--- config.mk ---
export PLATFORM = asap7
export DESIGN_NAME = vga_text_writer
export DESIGN_NICKNAME = d
export VERILOG_FILES = /design/src/rtl/vga_text_writer.sv
export SDC_FILE = /design/constraint.sdc
export NUM_CORES = 1
export LEC_CHECK = 0
export ABC_AREA = 0
export BUFFER_PORTS_ARGS = -buffer_cell BUFx3_ASAP7_75t_R
export CELL_PAD_IN_SITES_DETAIL_PLACEMENT = 0
export CELL_PAD_IN_SITES_GLOBAL_PLACEMENT = 2
export CORE_MARGIN = 1
export CORE_UTILIZATION = 32
export CORNER = BC
export CTS_CLUSTER_SIZE = 8
export DETAILED_ROUTE_END_ITERATION = 10
export PLACE_DENSITY = 0.79
export SLEW_MARGIN = 30
export SYNTH_ARGS = -nofsm -noshare
export SYNTH_HDL_FRONTEND = slang
export SYNTH_SLANG_ARGS = --single-unit
--- constraint.sdc ---
# times in ps, capacitances in fF
create_clock -name clock -period 450 [get_ports clock]
set_input_delay 45 -clock clock [delete_from_list [all_inputs] [get_ports clock]]
set_output_delay 45 -clock clock [all_outputs]
set_load 5 [all_outputs]
--- src/rtl/vga_text_writer.sv ---
// Text-cell writer for the vga_text bus: optional full-screen clear, then prints a
// null-terminated character stream at a cursor with newline/CR/line/screen wrap.
module vga_text_writer #(
    parameter int          ADDR_WIDTH = 64,
    parameter int          DATA_WIDTH = 64,
    parameter logic [63:0] BASE_ADDR  = 64'h30002,
    parameter int          COLS       = 80,
    parameter int          ROWS       = 90,
    parameter logic [7:0]  FILL_CHAR  = 8'd32,
    localparam int         RW         = $clog2(ROWS),
    localparam int         CW         = $clog2(COLS)
) (
    input  logic                  clock,
    input  logic                  reset,
    input  logic                  start,
    input  logic                  clear,
    input  logic [RW-1:0]         start_row,
    input  logic [CW-1:0]         start_col,
    input  logic                  char_valid,
    input  logic [7:0]            char_in,
    output logic                  char_ready,
    output logic [ADDR_WIDTH-1:0] address,
    output logic [DATA_WIDTH-1:0] data,
    output logic                  write,
    output logic                  read,
    output logic                  busy,
    output logic                  done,
    output logic [RW-1:0]         cursor_row,
    output logic [CW-1:0]         cursor_col
);
    localparam int CELLS = COLS * ROWS;
    localparam int NW    = $clog2(CELLS);
    localparam logic [ADDR_WIDTH-1:0] BASE_A = ADDR_WIDTH'(BASE_ADDR);
    localparam logic [DATA_WIDTH-1:0] FILL_D = DATA_WIDTH'(FILL_CHAR);

    typedef enum logic [1:0] {IDLE, CLEAR, STREAM, DONE} state_t;

    state_t                state, state_n;
    logic [NW-1:0]         clr_cnt, clr_cnt_n;
    logic [RW-1:0]         row_n, row_inc;
    logic [CW-1:0]         col_n;
    logic [ADDR_WIDTH-1:0] address_n;
    logic [DATA_WIDTH-1:0] data_n;
    logic                  write_n;

    assign char_ready = (state == STREAM);
    assign busy       = (state == CLEAR) || (state == STREAM);
    assign done       = (state == DONE);
    assign read       = 1'b0;
    // No scrolling: stepping past the last row lands back on row 0.
    assign row_inc    = (32'(cursor_row) == ROWS - 1) ? '0 : cursor_row + 1'b1;

    always_ff @(posedge clock or posedge reset) begin
        if (reset) begin
            state      <= IDLE;
            clr_cnt    <= '0;
            cursor_row <= '0;
            cursor_col <= '0;
            address    <= '0;
            data       <= '0;
            write      <= 1'b0;
        end else begin
            state      <= state_n;
            clr_cnt    <= clr_cnt_n;
            cursor_row <= row_n;
            cursor_col <= col_n;
            address    <= address_n;
            data       <= data_n;
            write      <= write_n;
        end
    end

    always_comb begin
        state_n   = state;
        clr_cnt_n = clr_cnt;
        row_n     = cursor_row;
        col_n     = cursor_col;
        address_n = address;
        data_n    = data;
        write_n   = 1'b0;
        case (state)
            IDLE: if (start) begin
                row_n = (32'(start_row) >= ROWS) ? '0 : start_row;
                col_n = (32'(start_col) >= COLS) ? '0 : start_col;
                if (clear) begin
                    // Cell 0 is issued on entry so every CLEAR cycle carries a write.
                    state_n   = CLEAR;
                    clr_cnt_n = '0;
                    write_n   = 1'b1;
                    address_n = BASE_A;
                    data_n    = FILL_D;
                end else begin
                    state_n = STREAM;
                end
            end
            CLEAR: begin
                if (32'(clr_cnt) == CELLS - 1) begin
                    state_n = STREAM;
                end else begin
                    clr_cnt_n = clr_cnt + 1'b1;
                    write_n   = 1'b1;
                    address_n = BASE_A + ADDR_WIDTH'(clr_cnt_n);
                    data_n    = FILL_D;
                end
            end
            STREAM: if (char_valid) begin
                case (char_in)
                    8'd0:  state_n = DONE;
                    8'd10: begin
                        col_n = '0;
                        row_n = row_inc;
                    end
                    8'd13: col_n = '0;
                    default: begin
                        write_n   = 1'b1;
                        address_n = BASE_A + ADDR_WIDTH'(cursor_row) * ADDR_WIDTH'(COLS)
                                  + ADDR_WIDTH'(cursor_col);
                        data_n    = DATA_WIDTH'(char_in);
                        if (32'(cursor_col) == COLS - 1) begin
                            col_n = '0;
                            row_n = row_inc;
                        end else begin
                            col_n = cursor_col + 1'b1;
                        end
                    end
                endcase
            end
            DONE: state_n = IDLE;
        endcase
    end
endmodule

==> results of run 1 <==
## metal layers
| layer | part of all wire [%] | track usage, % | vias to the layer above |
|---|---|---|---|
| M1 | - | - | 1804 |
| M2 | 40 | 16.2 | 2669 |
| M3 | 43 | 11.8 | 381 |
| M4 | 13 | 2.72 | 77 |
| M5 | 5.3 | 2.64 | 0 |
| M6 | 0 | 0 | 0 |
| M7 | 0 | 0 | - |
## layout make-up
cell class                 instances  area (sq um)  area share [%]
tie                              158          6.91            9.43
clock inverter                     2         0.160           0.219
multi-input combinational        298          33.2            45.3
clock buffer                       6         0.685           0.936
sequential                        53          20.1            27.4
tap                              106          3.09            4.22
timing repair buffer              73          6.39            8.72
inverter                          62          2.76            3.76
## final timing paths
kind,slack (ps),end
min reg2reg,42,address[13]
max,75,address[12]
max reg2reg,75,address[12]
max in group asynchronous,335,cursor_row[0]
min in group asynchronous,32,write
min,16,state[0]
## state kept, by name (all words and copies together), names as in the netlist
| signal | cells |
|---|---|
| address | 15 |
| clr_cnt | 13 |
| cursor_col | 7 |
| cursor_row | 7 |
| data | 8 |
| state | 2 |
| write | 1 |
## power by group
part	switching, mW	total [mW]	internal (mW)	leakage [nW]
Sequential	0.0882	0.350	0.262	5.91
Combinational	0.550	1.01	0.458	28.3
Clock	0.0590	0.0986	0.0395	0.647
## Yosys cell counts (all sizes together)
library cell and instances:
MAJ 2, XNOR2 20, AOI22 1, NAND3 1
FA 4, AND5 1, AND3 13, NAND2 11
OR2 13, OA33 1, AOI21 12, AO31 1
AO22 9, TIELO 1, AO211 3, OA222 1
XOR2 7, OA211 5, AO221 11, AND4 4
OAI21 14, OR5 7, INV 62, AO33 1
AO21 45, NOR3 1, OA21 27, DFFASRHQN 53
OA22 2, AO32 12, AND2 13, AOI211 2
NOR2 19, OR4 11, BUF 137, TIEHI 1
OR3 24
## kinds of logic after synthesis
group / count (synthesis)
DFF: 53
and+or+nand+nor: 118
adders and majority gates: 6
AOI/OAI and AO/OA: 147
other: 2
xor gates and xnor gates: 27
buffers and inverters: 199
## critical path: stages, from the launching register on
cell and delay, ps:
DFFASRHQNx1_ASAP7_75t_R 82, NOR2x1_ASAP7_75t_R 21, AND2x2_ASAP7_75t_R 22, FAx1_ASAP7_75t_R 67, OR3x1_ASAP7_75t_R 36, AO21x1_ASAP7_75t_R 20, OR3x1_ASAP7_75t_R 23, NOR2x1_ASAP7_75t_R 12
FAx1_ASAP7_75t_R 29, INVx1_ASAP7_75t_R 9, AO221x1_ASAP7_75t_R 22, OA21x2_ASAP7_75t_R 16
==> insert_results.sql, run 1 <==
INSERT INTO impl_metrics (metric_group, metric, value, unit) VALUES
('outcome', 'run_status', 'completed', ''),
('cells_and_area', 'post-route-util', '35.6', '%'),
('critical_path', 'crit_arrival', '407', 'ps'),
('power', 'leakage', '34.9', 'nW'),
('clocking', 'clock_sink_count', '53', ''),
('routing', 'route.vias.total', '4931', ''),
('synth', 'yosysSeqAreaShare', '30.3', '%'),
('cells_and_area', 'fin_cells', '758', ''),
('flow_run', 'drv_cap', '0', ''),
('critical_path', 'crit_required', '483', 'ps'),
('synth', 'synth.top_cells.by_area', 'DFFASRHQNx1_ASAP7_75t_R 30%, BUFx2_ASAP7_75t_R 14%, AO21x1_ASAP7_75t_R 5.9%', ''),
('critical_path', 'startpoint_type', 'flip-flop', ''),
('place', 'global_placement_routability_congestion', '0.570', ''),
('critical_path', 'worstPathMaxFanout', '15', ''),
('routing', 'detail-route-antenna-nets', '0', ''),
('sta', 'grt_setup_unrepaired', 'no', ''),
('cells_and_area', 'highest_count_cells_in_the_layout_ignoring_fill_and_taps', '105 x TIELOx1_ASAP7_75t_R, 73 x BUFx3_ASAP7_75t_R, 60 x INVx1_ASAP7_75t_R', ''),
('critical_path', 'critical_path_class', 'reg -> reg', ''),
('critical_path', 'reg2regPathDepth', '11', ''),
('sta', 'final.setup.worst_slack', '75.0', 'ps'),
('synth', 'synth_fa_ha_area_share', '1.62', '%'),
('critical_path', 'start_point_of_the_critical_path', 'cursor_row[2]', ''),
('place', 'placedCellCount', '750', ''),
('critical_path', 'critical_path.reg2reg.startpoint', 'cursor_row[2]', ''),
('sta', 'post-route-min-period', '375', 'ps'),
('synth', 'yosys.area_share.xor_xnor', '6.54', '%'),
('sta', 'fin_hold_ws', '16.2', 'ps'),
('worst_hold_path', 'min_path_cells', '3', ''),
('sta', 'slew-limit-headroom', '45.3', '%'),
('place', 'post-dp-hpwl', '1.21', 'mm'),
('place', 'port-buffer-count', '68', ''),
('routing', 'initialDrtViolationCount', '150', ''),
('global_routing', 'globalRoute.totalOverflow', '0', ''),
('worst_hold_path', 'hold_class', 'in -> reg', ''),
('global_routing', 'gr-usage-all-layers', '6.75', '%'),
('synth', 'post_synth.cell_area_avg', '0.120', 'sq um'),
('synth', 'yosysWarnings', '1', ''),
('cells_and_area', 'layout-drive-gt1-share', '27.8', '%'),
('global_routing', 'largest_net_degree_at_the_start_of_global_routing', '37', ''),
('floorplanning', 'die_x', '16.4', 'um'),
('sta', 'post-route-period-util', '83.3', '%'),
('floorplanning', 'boundaryPins', '174', ''),
('routing', 'route.detailed.vias_per_inst', '6.51', ''),
('routing', 'detail_route.wirelength.m2', '599', 'um'),
('clocking', 'cts.path.max_buffers', '2', ''),
('synth', 'ys_ff_latch', '53', ''),
('cells_and_area', 'flow.area_growth_from_synthesis', '10.3', '%'),
('floorplanning', 'initial_utilization', '32.3', '%'),
('sta', 'pins_over_their_slew_limit', '0', ''),
('global_routing', 'first_pass_grt_wire_length', '2.30', 'mm'),
('routing', 'wl_m4', '191', 'um'),
('floorplanning', 'floorplan.core_area', '206', 'sq um'),
('floorplanning', 'rows', '53', ''),
('routing', 'wl_per_cell', '2.00', 'um'),
('clocking', 'cts_hold_fix_bufs', '0', ''),
('clocking', 'ctsRootBufferMaster', 'BUFx4_ASAP7_75t_R', ''),
('floorplanning', 'die_h', '16.4', 'um'),
('cells_and_area', 'number_of_antenna_diodes', '0', ''),
('clocking', 'cts_tree', 'built', ''),
('worst_hold_path', 'min_from', 'clear', ''),
('cells_and_area', 'design_area_final', '73.2', 'sq um'),
('cells_and_area', 'fillers', '1077', ''),
('clocking', 'post_cts.resized_instances', '0', ''),
('sta', 'slew_at_the_pin_closest_to_its_max_slew_limit', '175', 'ps'),
('routing', 'm3_wirelength', '644', 'um'),
('synth', 'post_synth_instance_area', '66.4', 'sq um'),
('power', 'total_power', '1.46', 'mW'),
('power', 'power.ir.vdd_worst', '3.51', 'mV'),
('place', 'place_area', '72.4', 'sq um'),
('sta', 'timing.setup.tns', '0', 'ps'),
('clocking', 'cts-buffers-inserted', '5', '');
Power figures use the tool's default switching activity.
==> inputs of run 2 (changes only) <==
- CORE_UTILIZATION: 32 -> 29
- PLACE_DENSITY: 0.79 -> 0.76
- clock period: 450 -> 306 ps (I/O delays scaled with it)
==> run 2 against run 1 <==
- first-iteration DRC count is 21% lower
- global-route usage is 0.37 points lower
- critical path type unchanged
- non-clock buffer count is 30 higher
- register-to-register slack worse by 73 ps
- clock-buffer cell count stayed put
- sequential cell count stayed put
==> insert_results.sql, run 2 (synthesized netlist as in run 1, its figures left out) <==
INSERT INTO impl_metrics (metric_group, metric, value, unit) VALUES
('clocking', 'cts_tree', 'built', ''),
('sta', 'slew_at_the_pin_closest_to_its_max_slew_limit', '132', 'ps'),
('power', 'power.ir.vdd_worst', '6.68', 'mV'),
('clocking', 'clkLatencyLatePin', '46', 'ps'),
('power', 'total_power', '2.26', 'mW'),
('power', 'cellPowerDensity', '29700', 'nW/um^2'),
('outcome', 'run_status', 'completed', ''),
('global_routing', 'globalRoute.totalOverflow', '0', ''),
('floorplanning', 'die_h', '17.1', 'um'),
('routing', 'detail-route-antenna-nets', '0', ''),
('clocking', 'clock_sink_count', '53', ''),
('clocking', 'cts.repair_timing.setup_buffer_count', '0', ''),
('routing', 'detail_route.wirelength', '1.60', 'mm'),
('floorplanning', 'floorplan.core_area', '224', 'sq um'),
('place', 'global_placement_routability_congestion', '0.557', ''),
('cells_and_area', 'leading_cell_type_in_the_layout_fill_and_taps_excluded', 'TIELOx1_ASAP7_75t_R', ''),
('routing', 'route.vias.total', '5158', ''),
('clocking', 'path_clk_slew', '22', 'ps'),
('routing', 'wl_per_cell', '2.01', 'um'),
('critical_path', 'cp_cell_instances', 'XOR2x2, AND2x4, FAx1, BUFx3, OR3x1, AO21x1, OR3x1, NOR2x1, FAx1, INVx1, AO221x1, OA21x2', ''),
('critical_path', 'worstPathMaxFanout', '3', ''),
('global_routing', 'largest_net_degree_at_the_start_of_global_routing', '54', ''),
('critical_path', 'crit_required', '339', 'ps'),
('critical_path', 'cpMaxStageDelayCell', 'DFFASRHQNx1_ASAP7_75t_R', ''),
('critical_path', 'crit_end_category', 'flip-flop', ''),
('cells_and_area', 'post-route-util', '34.0', '%'),
('clocking', 'post_cts.resized_instances', '0', ''),
('clocking', 'cts.htree.levels', '2', ''),
('critical_path', 'startpoint_type', 'flip-flop', ''),
('sta', 'grt_setup_unrepaired', 'yes', ''),
('critical_path', 'crit_arrival', '337', 'ps'),
('routing', 'first_pass_iters', '4', ''),
('sta', 'hold_violation_count_in_the_final_report', '0', ''),
('sta', 'setup_viol_count_final', '0', ''),
('clocking', 'ctsRootBufferMaster', 'BUFx4_ASAP7_75t_R', ''),
('cells_and_area', 'flow.area_growth_from_synthesis', '14.6', '%'),
('worst_hold_path', 'hold_class', 'in -> reg', ''),
('flow_run', 'drv_cap', '0', ''),
('cells_and_area', 'highest_count_cells_in_the_layout_ignoring_fill_and_taps', '105 x TIELOx1_ASAP7_75t_R, 102 x BUFx3_ASAP7_75t_R, 60 x INVx1_ASAP7_75t_R', ''),
('sta', 'timing.clock.skew', '3.86', 'ps'),
('sta', 'pins_over_their_slew_limit', '0', ''),
('clocking', 'cts-buffers-inserted', '5', ''),
('worst_hold_path', 'min_path_cells', '3', ''),
('routing', 'drt_drc_violations_left', '0', ''),
('sta', 'post-route-min-period', '304', 'ps'),
('cells_and_area', 'largest_register_ff_count', '15', ''),
('routing', 'initialDrtViolationCount', '118', ''),
('routing', 'route.detailed.vias_per_inst', '6.51', ''),
('global_routing', 'grt_pass1_vias', '4735', ''),
('sta', 'fin_hold_ws', '5.16', 'ps'),
('critical_path', 'start_point_of_the_critical_path', 'cursor_row[3]', ''),
('power', 'leakage', '37.9', 'nW'),
('critical_path', 'critical_path_class', 'reg -> reg', ''),
('clocking', 'cts.path.max_buffers', '2', ''),
('global_routing', 'gr-usage-all-layers', '6.37', '%'),
('floorplanning', 'boundaryPins', '174', ''),
('floorplanning', 'initial_utilization', '29.7', '%'),
('sta', 'post-route-period-util', '99.5', '%'),
('critical_path', 'critical_path.reg2reg.startpoint', 'cursor_row[3]', ''),
('cells_and_area', 'largest-register', 'address', ''),
('cells_and_area', 'largest_registers_ranked_by_flip_flop_count', 'address x15, clr_cnt x13, data x8', ''),
('global_routing', 'first_pass_grt_wire_length', '2.44', 'mm'),
('floorplanning', 'dieArea', '293', 'sq um'),
('cells_and_area', 'layout-drive-gt1-share', '31.1', '%'),
('critical_path', 'worst_path_largest_cell_delay', '47', 'ps'),
('cells_and_area', 'layout.nets', '712', ''),
('place', 'post-dp-hpwl', '1.26', 'mm'),
('critical_path', 'reg2regPathDepth', '12', ''),
('sta', 'fmax', '3290', 'MHz'),
('floorplanning', 'die_x', '17.1', 'um'),
('floorplanning', 'rows', '55', ''),
('worst_hold_path', 'min_from', 'char_in[4]', ''),
('place', 'port-buffer-count', '68', ''),
('cells_and_area', 'number_of_antenna_diodes', '0', ''),
('sta', 'slew-limit-headroom', '58.7', '%');
[run 2: cell count changes in the layout (fill, tap and decap cells not counted)]
cell / delta
BUFx3_ASAP7_75t_R: +29
AND2x2_ASAP7_75t_R: -1
BUFx2_ASAP7_75t_R: +1
AND2x4_ASAP7_75t_R: +1
NOR2x2_ASAP7_75t_R: +1
NOR2x1_ASAP7_75t_R: -1
[run 2: worst paths after layout]
path / slack, ps / to
worst max-delay path: 2 / address[12]
worst min-delay path: 5 / data[4]
worst max register to register: 2 / address[12]
worst min register to register: 41 / address[13]
max in group asynchronous: 259 / cursor_col[2]
min in group asynchronous: 15 / address[17]
[run 2: power breakdown]
| group | internal (mW) | total, mW | switching [mW] |
|---|---|---|---|
| clock | 0.0581 | 0.146 | 0.0876 |
| sequential | 0.385 | 0.457 | 0.0714 |
| combinational | 0.760 | 1.66 | 0.897 |
| total | 1.20 | 2.26 | 1.06 |
[run 2: stage by stage]
| stage | std cells | instance area, sq um | setup slack [ps] | TNS [ps] |
|---|---|---|---|---|
| 2_1_floorplan | 708 | 73.5 | -36.3 | -46.9 |
| 3_3_place_gp | 783 | 75.2 | 5.86 | 0 |
| 3_5_place_dp | 783 | 75.2 | 3.22 | 0 |
| 4_1_cts | 792 | 76.1 | 1.39 | 0 |
| 5_1_grt | 792 | 76.1 | -7.57 | -7.57 |
| 6_report | 792 | 76.1 | 1.61 | 0 |
[run 2: layer usage]
metal	wire length [um]	GRT usage (%)	vias to the layer above
M5	62	2.01	0
M3	700	11.4	376
M4	163	2.22	82
M1	-	-	1865
M2	667	15.8	2835
M6	0	0	0
M7	0	0	-
[run 2: area by class of cell]
class | count | area, sq um
well taps | 110 | 3.21
clock inverters | 2 | 0.160
tie cells | 158 | 6.91
repair buffers | 103 | 9.00
flip-flops and latches | 53 | 20.1
fillers | 1155 | 148
multi-input cells | 298 | 33.3
clock buffers | 6 | 0.685
inverters | 62 | 2.76
[run 2: timing repair]
| action | 4_1_cts | 5_1_grt |
|---|---|---|
| hold buffers | 1 | 0 |
| endpoints found under the setup margin | 0 | 1 |
| endpoints found under the hold margin | 1 | 0 |
[run 2: critical path, delay by kind of cell, from the launching register on]
| kind | cells | cell delay [ps] |
|---|---|---|
| compound gates | 3 | 55 |
| xor+xnor | 1 | 25 |
| fa+ha+maj | 2 | 64 |
| buf+inv | 2 | 27 |
| flops | 1 | 47 |
| simple gates | 4 | 73 |
==> inputs of run 3 (changes only) <==
- CTS_BUF_LIST: unset -> BUFx8_ASAP7_75t_R
==> run 3 against run 2 <==
- design area rose by 0.38%
- combinational power barely moved
- worst hold slack improved by 2.4 ps
- sequential power barely moved
- clock skew fell by 1.5 ps
- clock-buffer cell count did not move
- global-route usage barely moved
- core utilization rose by 0.13 points
- non-clock buffer count fell by 1
- critical path type unchanged
- largest power group unchanged
==> insert_results.sql, run 3 (synthesized netlist as in run 1, its figures left out) <==
INSERT INTO impl_metrics (metric_group, metric, value, unit) VALUES
('critical_path', 'worst_path_largest_cell_delay', '45', 'ps'),
('sta', 'timing.clock.skew', '2.38', 'ps'),
('power', 'power.ir.vdd_worst', '6.71', 'mV'),
('routing', 'route.vias.total', '5127', ''),
('cells_and_area', 'highest_count_cells_in_the_layout_ignoring_fill_and_taps', '105 x TIELOx1_ASAP7_75t_R, 102 x BUFx3_ASAP7_75t_R, 60 x INVx1_ASAP7_75t_R', ''),
('critical_path', 'crit_end_category', 'flip-flop', ''),
('power', 'power.sequential.fraction', '20.0', '%'),
('sta', 'fmax', '3290', 'MHz'),
('power', 'total_power', '2.30', 'mW'),
('cells_and_area', 'fillers', '1158', ''),
('clocking', 'clock_sink_count', '53', ''),
('place', 'global_placement_routability_congestion', '0.557', ''),
('critical_path', 'timing.critical_path.depth', '12', ''),
('routing', 'initialDrtViolationCount', '122', ''),
('floorplanning', 'floorplan.core_area', '224', 'sq um'),
('power', 'power_report.internal_total', '1.24', 'mW'),
('global_routing', 'globalRoute.totalOverflow', '0', ''),
('global_routing', 'grt_pass1_vias', '4725', ''),
('routing', 'detail-route-antenna-nets', '0', ''),
('cells_and_area', 'design_area_final', '76.4', 'sq um'),
('power', 'leakage', '38.2', 'nW'),
('clocking', 'clkLatencyLatePin', '39', 'ps'),
('outcome', 'run_status', 'completed', ''),
('sta', 'slew_at_the_pin_closest_to_its_max_slew_limit', '133', 'ps'),
('cells_and_area', 'layout-drive-gt1-share', '31.0', '%'),
('critical_path', 'reg2regPathDepth', '12', ''),
('routing', 'first_pass_iters', '4', ''),
('clocking', 'cts-buffers-inserted', '5', ''),
('critical_path', 'worstPathMaxFanout', '3', ''),
('place', 'dp_slack', '3.22', 'ps'),
('routing', 'drt_drc_violations_left', '0', ''),
('routing', 'route.detailed.vias_per_inst', '6.48', ''),
('global_routing', 'largest_net_degree_at_the_start_of_global_routing', '54', ''),
('clocking', 'ctsRootBufferMaster', 'BUFx8_ASAP7_75t_R', ''),
('cells_and_area', 'largest_registers_ranked_by_flip_flop_count', 'address x15, clr_cnt x13, data x8', ''),
('routing', 'wl_per_cell', '2.02', 'um'),
('flow_run', 'drv_cap', '0', ''),
('cells_and_area', 'post-route-util', '34.1', '%'),
('cells_and_area', 'fin_cells', '791', ''),
('cells_and_area', 'largest_register_ff_count', '15', ''),
('worst_hold_path', 'hold_class', 'in -> reg', ''),
('critical_path', 'startpoint_type', 'flip-flop', ''),
('sta', 'post-route-period-util', '99.3', '%'),
('sta', 'fin_hold_ws', '7.60', 'ps'),
('critical_path', 'crit_buf_inv', '2', ''),
('critical_path', 'crit_required', '332', 'ps'),
('power', 'cellPowerDensity', '30100', 'nW/um^2'),
('floorplanning', 'initial_utilization', '29.7', '%'),
('cells_and_area', 'largest-register', 'address', ''),
('clocking', 'cts.path.max_buffers', '2', ''),
('clocking', 'cts_hold_fix_bufs', '0', ''),
('floorplanning', 'dieArea', '293', 'sq um'),
('place', 'placedCellCount', '783', ''),
('sta', 'pins_over_their_slew_limit', '0', ''),
('cells_and_area', 'leading_cell_type_in_the_layout_fill_and_taps_excluded', 'TIELOx1_ASAP7_75t_R', ''),
('power', 'clkPwrFrac', '8.0', '%'),
('cells_and_area', 'flow.area_growth_from_synthesis', '15.0', '%'),
('cells_and_area', 'layout.nets', '711', ''),
('worst_hold_path', 'min_path_cells', '3', ''),
('critical_path', 'cpLargestDelayFamily', 'simple AND/OR/NAND/NOR gates', ''),
('sta', 'post-route-min-period', '304', 'ps'),
('sta', 'grt_setup_unrepaired', 'yes', ''),
('power', 'netSwitchingFraction', '46.1', '%'),
('floorplanning', 'die_x', '17.1', 'um'),
('cells_and_area', 'number_of_antenna_diodes', '0', ''),
('critical_path', 'crit_arrival', '330', 'ps'),
('sta', 'final.setup.worst_slack', '2.25', 'ps'),
('sta', 'hold_violation_count_in_the_final_report', '0', ''),
('floorplanning', 'die_h', '17.1', 'um'),
('power', 'p_comb_share', '72.1', '%'),
('clocking', 'cts_tree', 'built', ''),
('sta', 'slew-limit-headroom', '58.5', '%'),
('critical_path', 'critical_path_class', 'reg -> reg', ''),
('clocking', 'cts.htree.levels', '2', ''),
('critical_path', 'cpMaxStageDelayCell', 'DFFASRHQNx1_ASAP7_75t_R', ''),
('critical_path', 'cp_cell_instances', 'XOR2x2, AND2x4, FAx1, BUFx3, OR3x1, AO21x1, OR3x1, NOR2x1, FAx1, INVx1, AO221x1, OA21x2', ''),
('routing', 'detail_route.wirelength', '1.60', 'mm'),
('floorplanning', 'boundaryPins', '174', ''),
('clocking', 'cts.repair_timing.setup_buffer_count', '0', ''),
('place', 'place_area', '75.2', 'sq um'),
('clocking', 'path_clk_slew', '15', 'ps'),
('power', 'netSwitchingPower', '1.06', 'mW'),
('floorplanning', 'rows', '55', ''),
('sta', 'setup_viol_count_final', '0', ''),
('global_routing', 'first_pass_grt_wire_length', '2.44', 'mm'),
('clocking', 'post_cts.resized_instances', '0', ''),
('sta', 'timing.setup.tns', '0', 'ps'),
('place', 'port-buffer-count', '68', ''),
('global_routing', 'gr-usage-all-layers', '6.40', '%'),
('place', 'post-dp-hpwl', '1.26', 'mm');
-- run 3: cell count changes in the layout (fill, tap and decap cells not counted), sizes merged --
| cell | before | now |
|---|---|---|
| BUF | 109 | 108 |
-- run 3: worst paths after layout --
kind	start	end	slack, ps
max in group asynchronous	reset	cursor_row[2]	250
max	cursor_row[1]	address[12]	2
max reg2reg	cursor_row[1]	address[12]	2
min reg2reg	address[13]	address[13]	41
min in group asynchronous	reset	address[17]	24
min	clear	state[0]	8
-- run 3: layout make-up --
type / instances / area (sq um) / share of cell area [%]
Clock inverter: 2 / 0.160 / 0.210
Inverter: 62 / 2.76 / 3.61
Clock buffer: 6 / 1.05 / 1.37
Timing Repair Buffer: 102 / 8.92 / 11.7
Tie cell: 158 / 6.91 / 9.05
Multi-Input combinational cell: 298 / 33.3 / 43.6
Sequential cell: 53 / 20.1 / 26.3
Tap cell: 110 / 3.21 / 4.20
-- run 3: worst reg2reg max path: stages (launching register included) --
cell                     delay, ps
DFFASRHQNx1_ASAP7_75t_R         45
XOR2x2_ASAP7_75t_R              25
AND2x4_ASAP7_75t_R              15
FAx1_ASAP7_75t_R                35
BUFx3_ASAP7_75t_R               18
OR3x1_ASAP7_75t_R               23
AO21x1_ASAP7_75t_R              19
OR3x1_ASAP7_75t_R               24
NOR2x1_ASAP7_75t_R              11
FAx1_ASAP7_75t_R                30
INVx1_ASAP7_75t_R                9
AO221x1_ASAP7_75t_R             21
OA21x2_ASAP7_75t_R              16
-- run 3: per-layer routing --
| layer | wire length [um] | track usage [%] | up-vias |
|---|---|---|---|
| M5 | 62 | 2.14 | 0 |
| M7 | 0 | 0 | - |
| M3 | 704 | 11.4 | 380 |
| M2 | 670 | 15.7 | 2804 |
| M4 | 161 | 2.26 | 80 |
| M6 | 0 | 0 | 0 |
| M1 | - | - | 1863 |
-- run 3: power by group through the flow --
stage               sequential (mW)  clock [mW]  combinational [mW]
floorplan                     0.450           0                1.37
global placement              0.464           0                1.65
detailed placement            0.465           0                1.66
CTS                           0.459       0.187                1.66
global route                  0.465       0.193                1.73
finish                        0.459       0.183                1.66
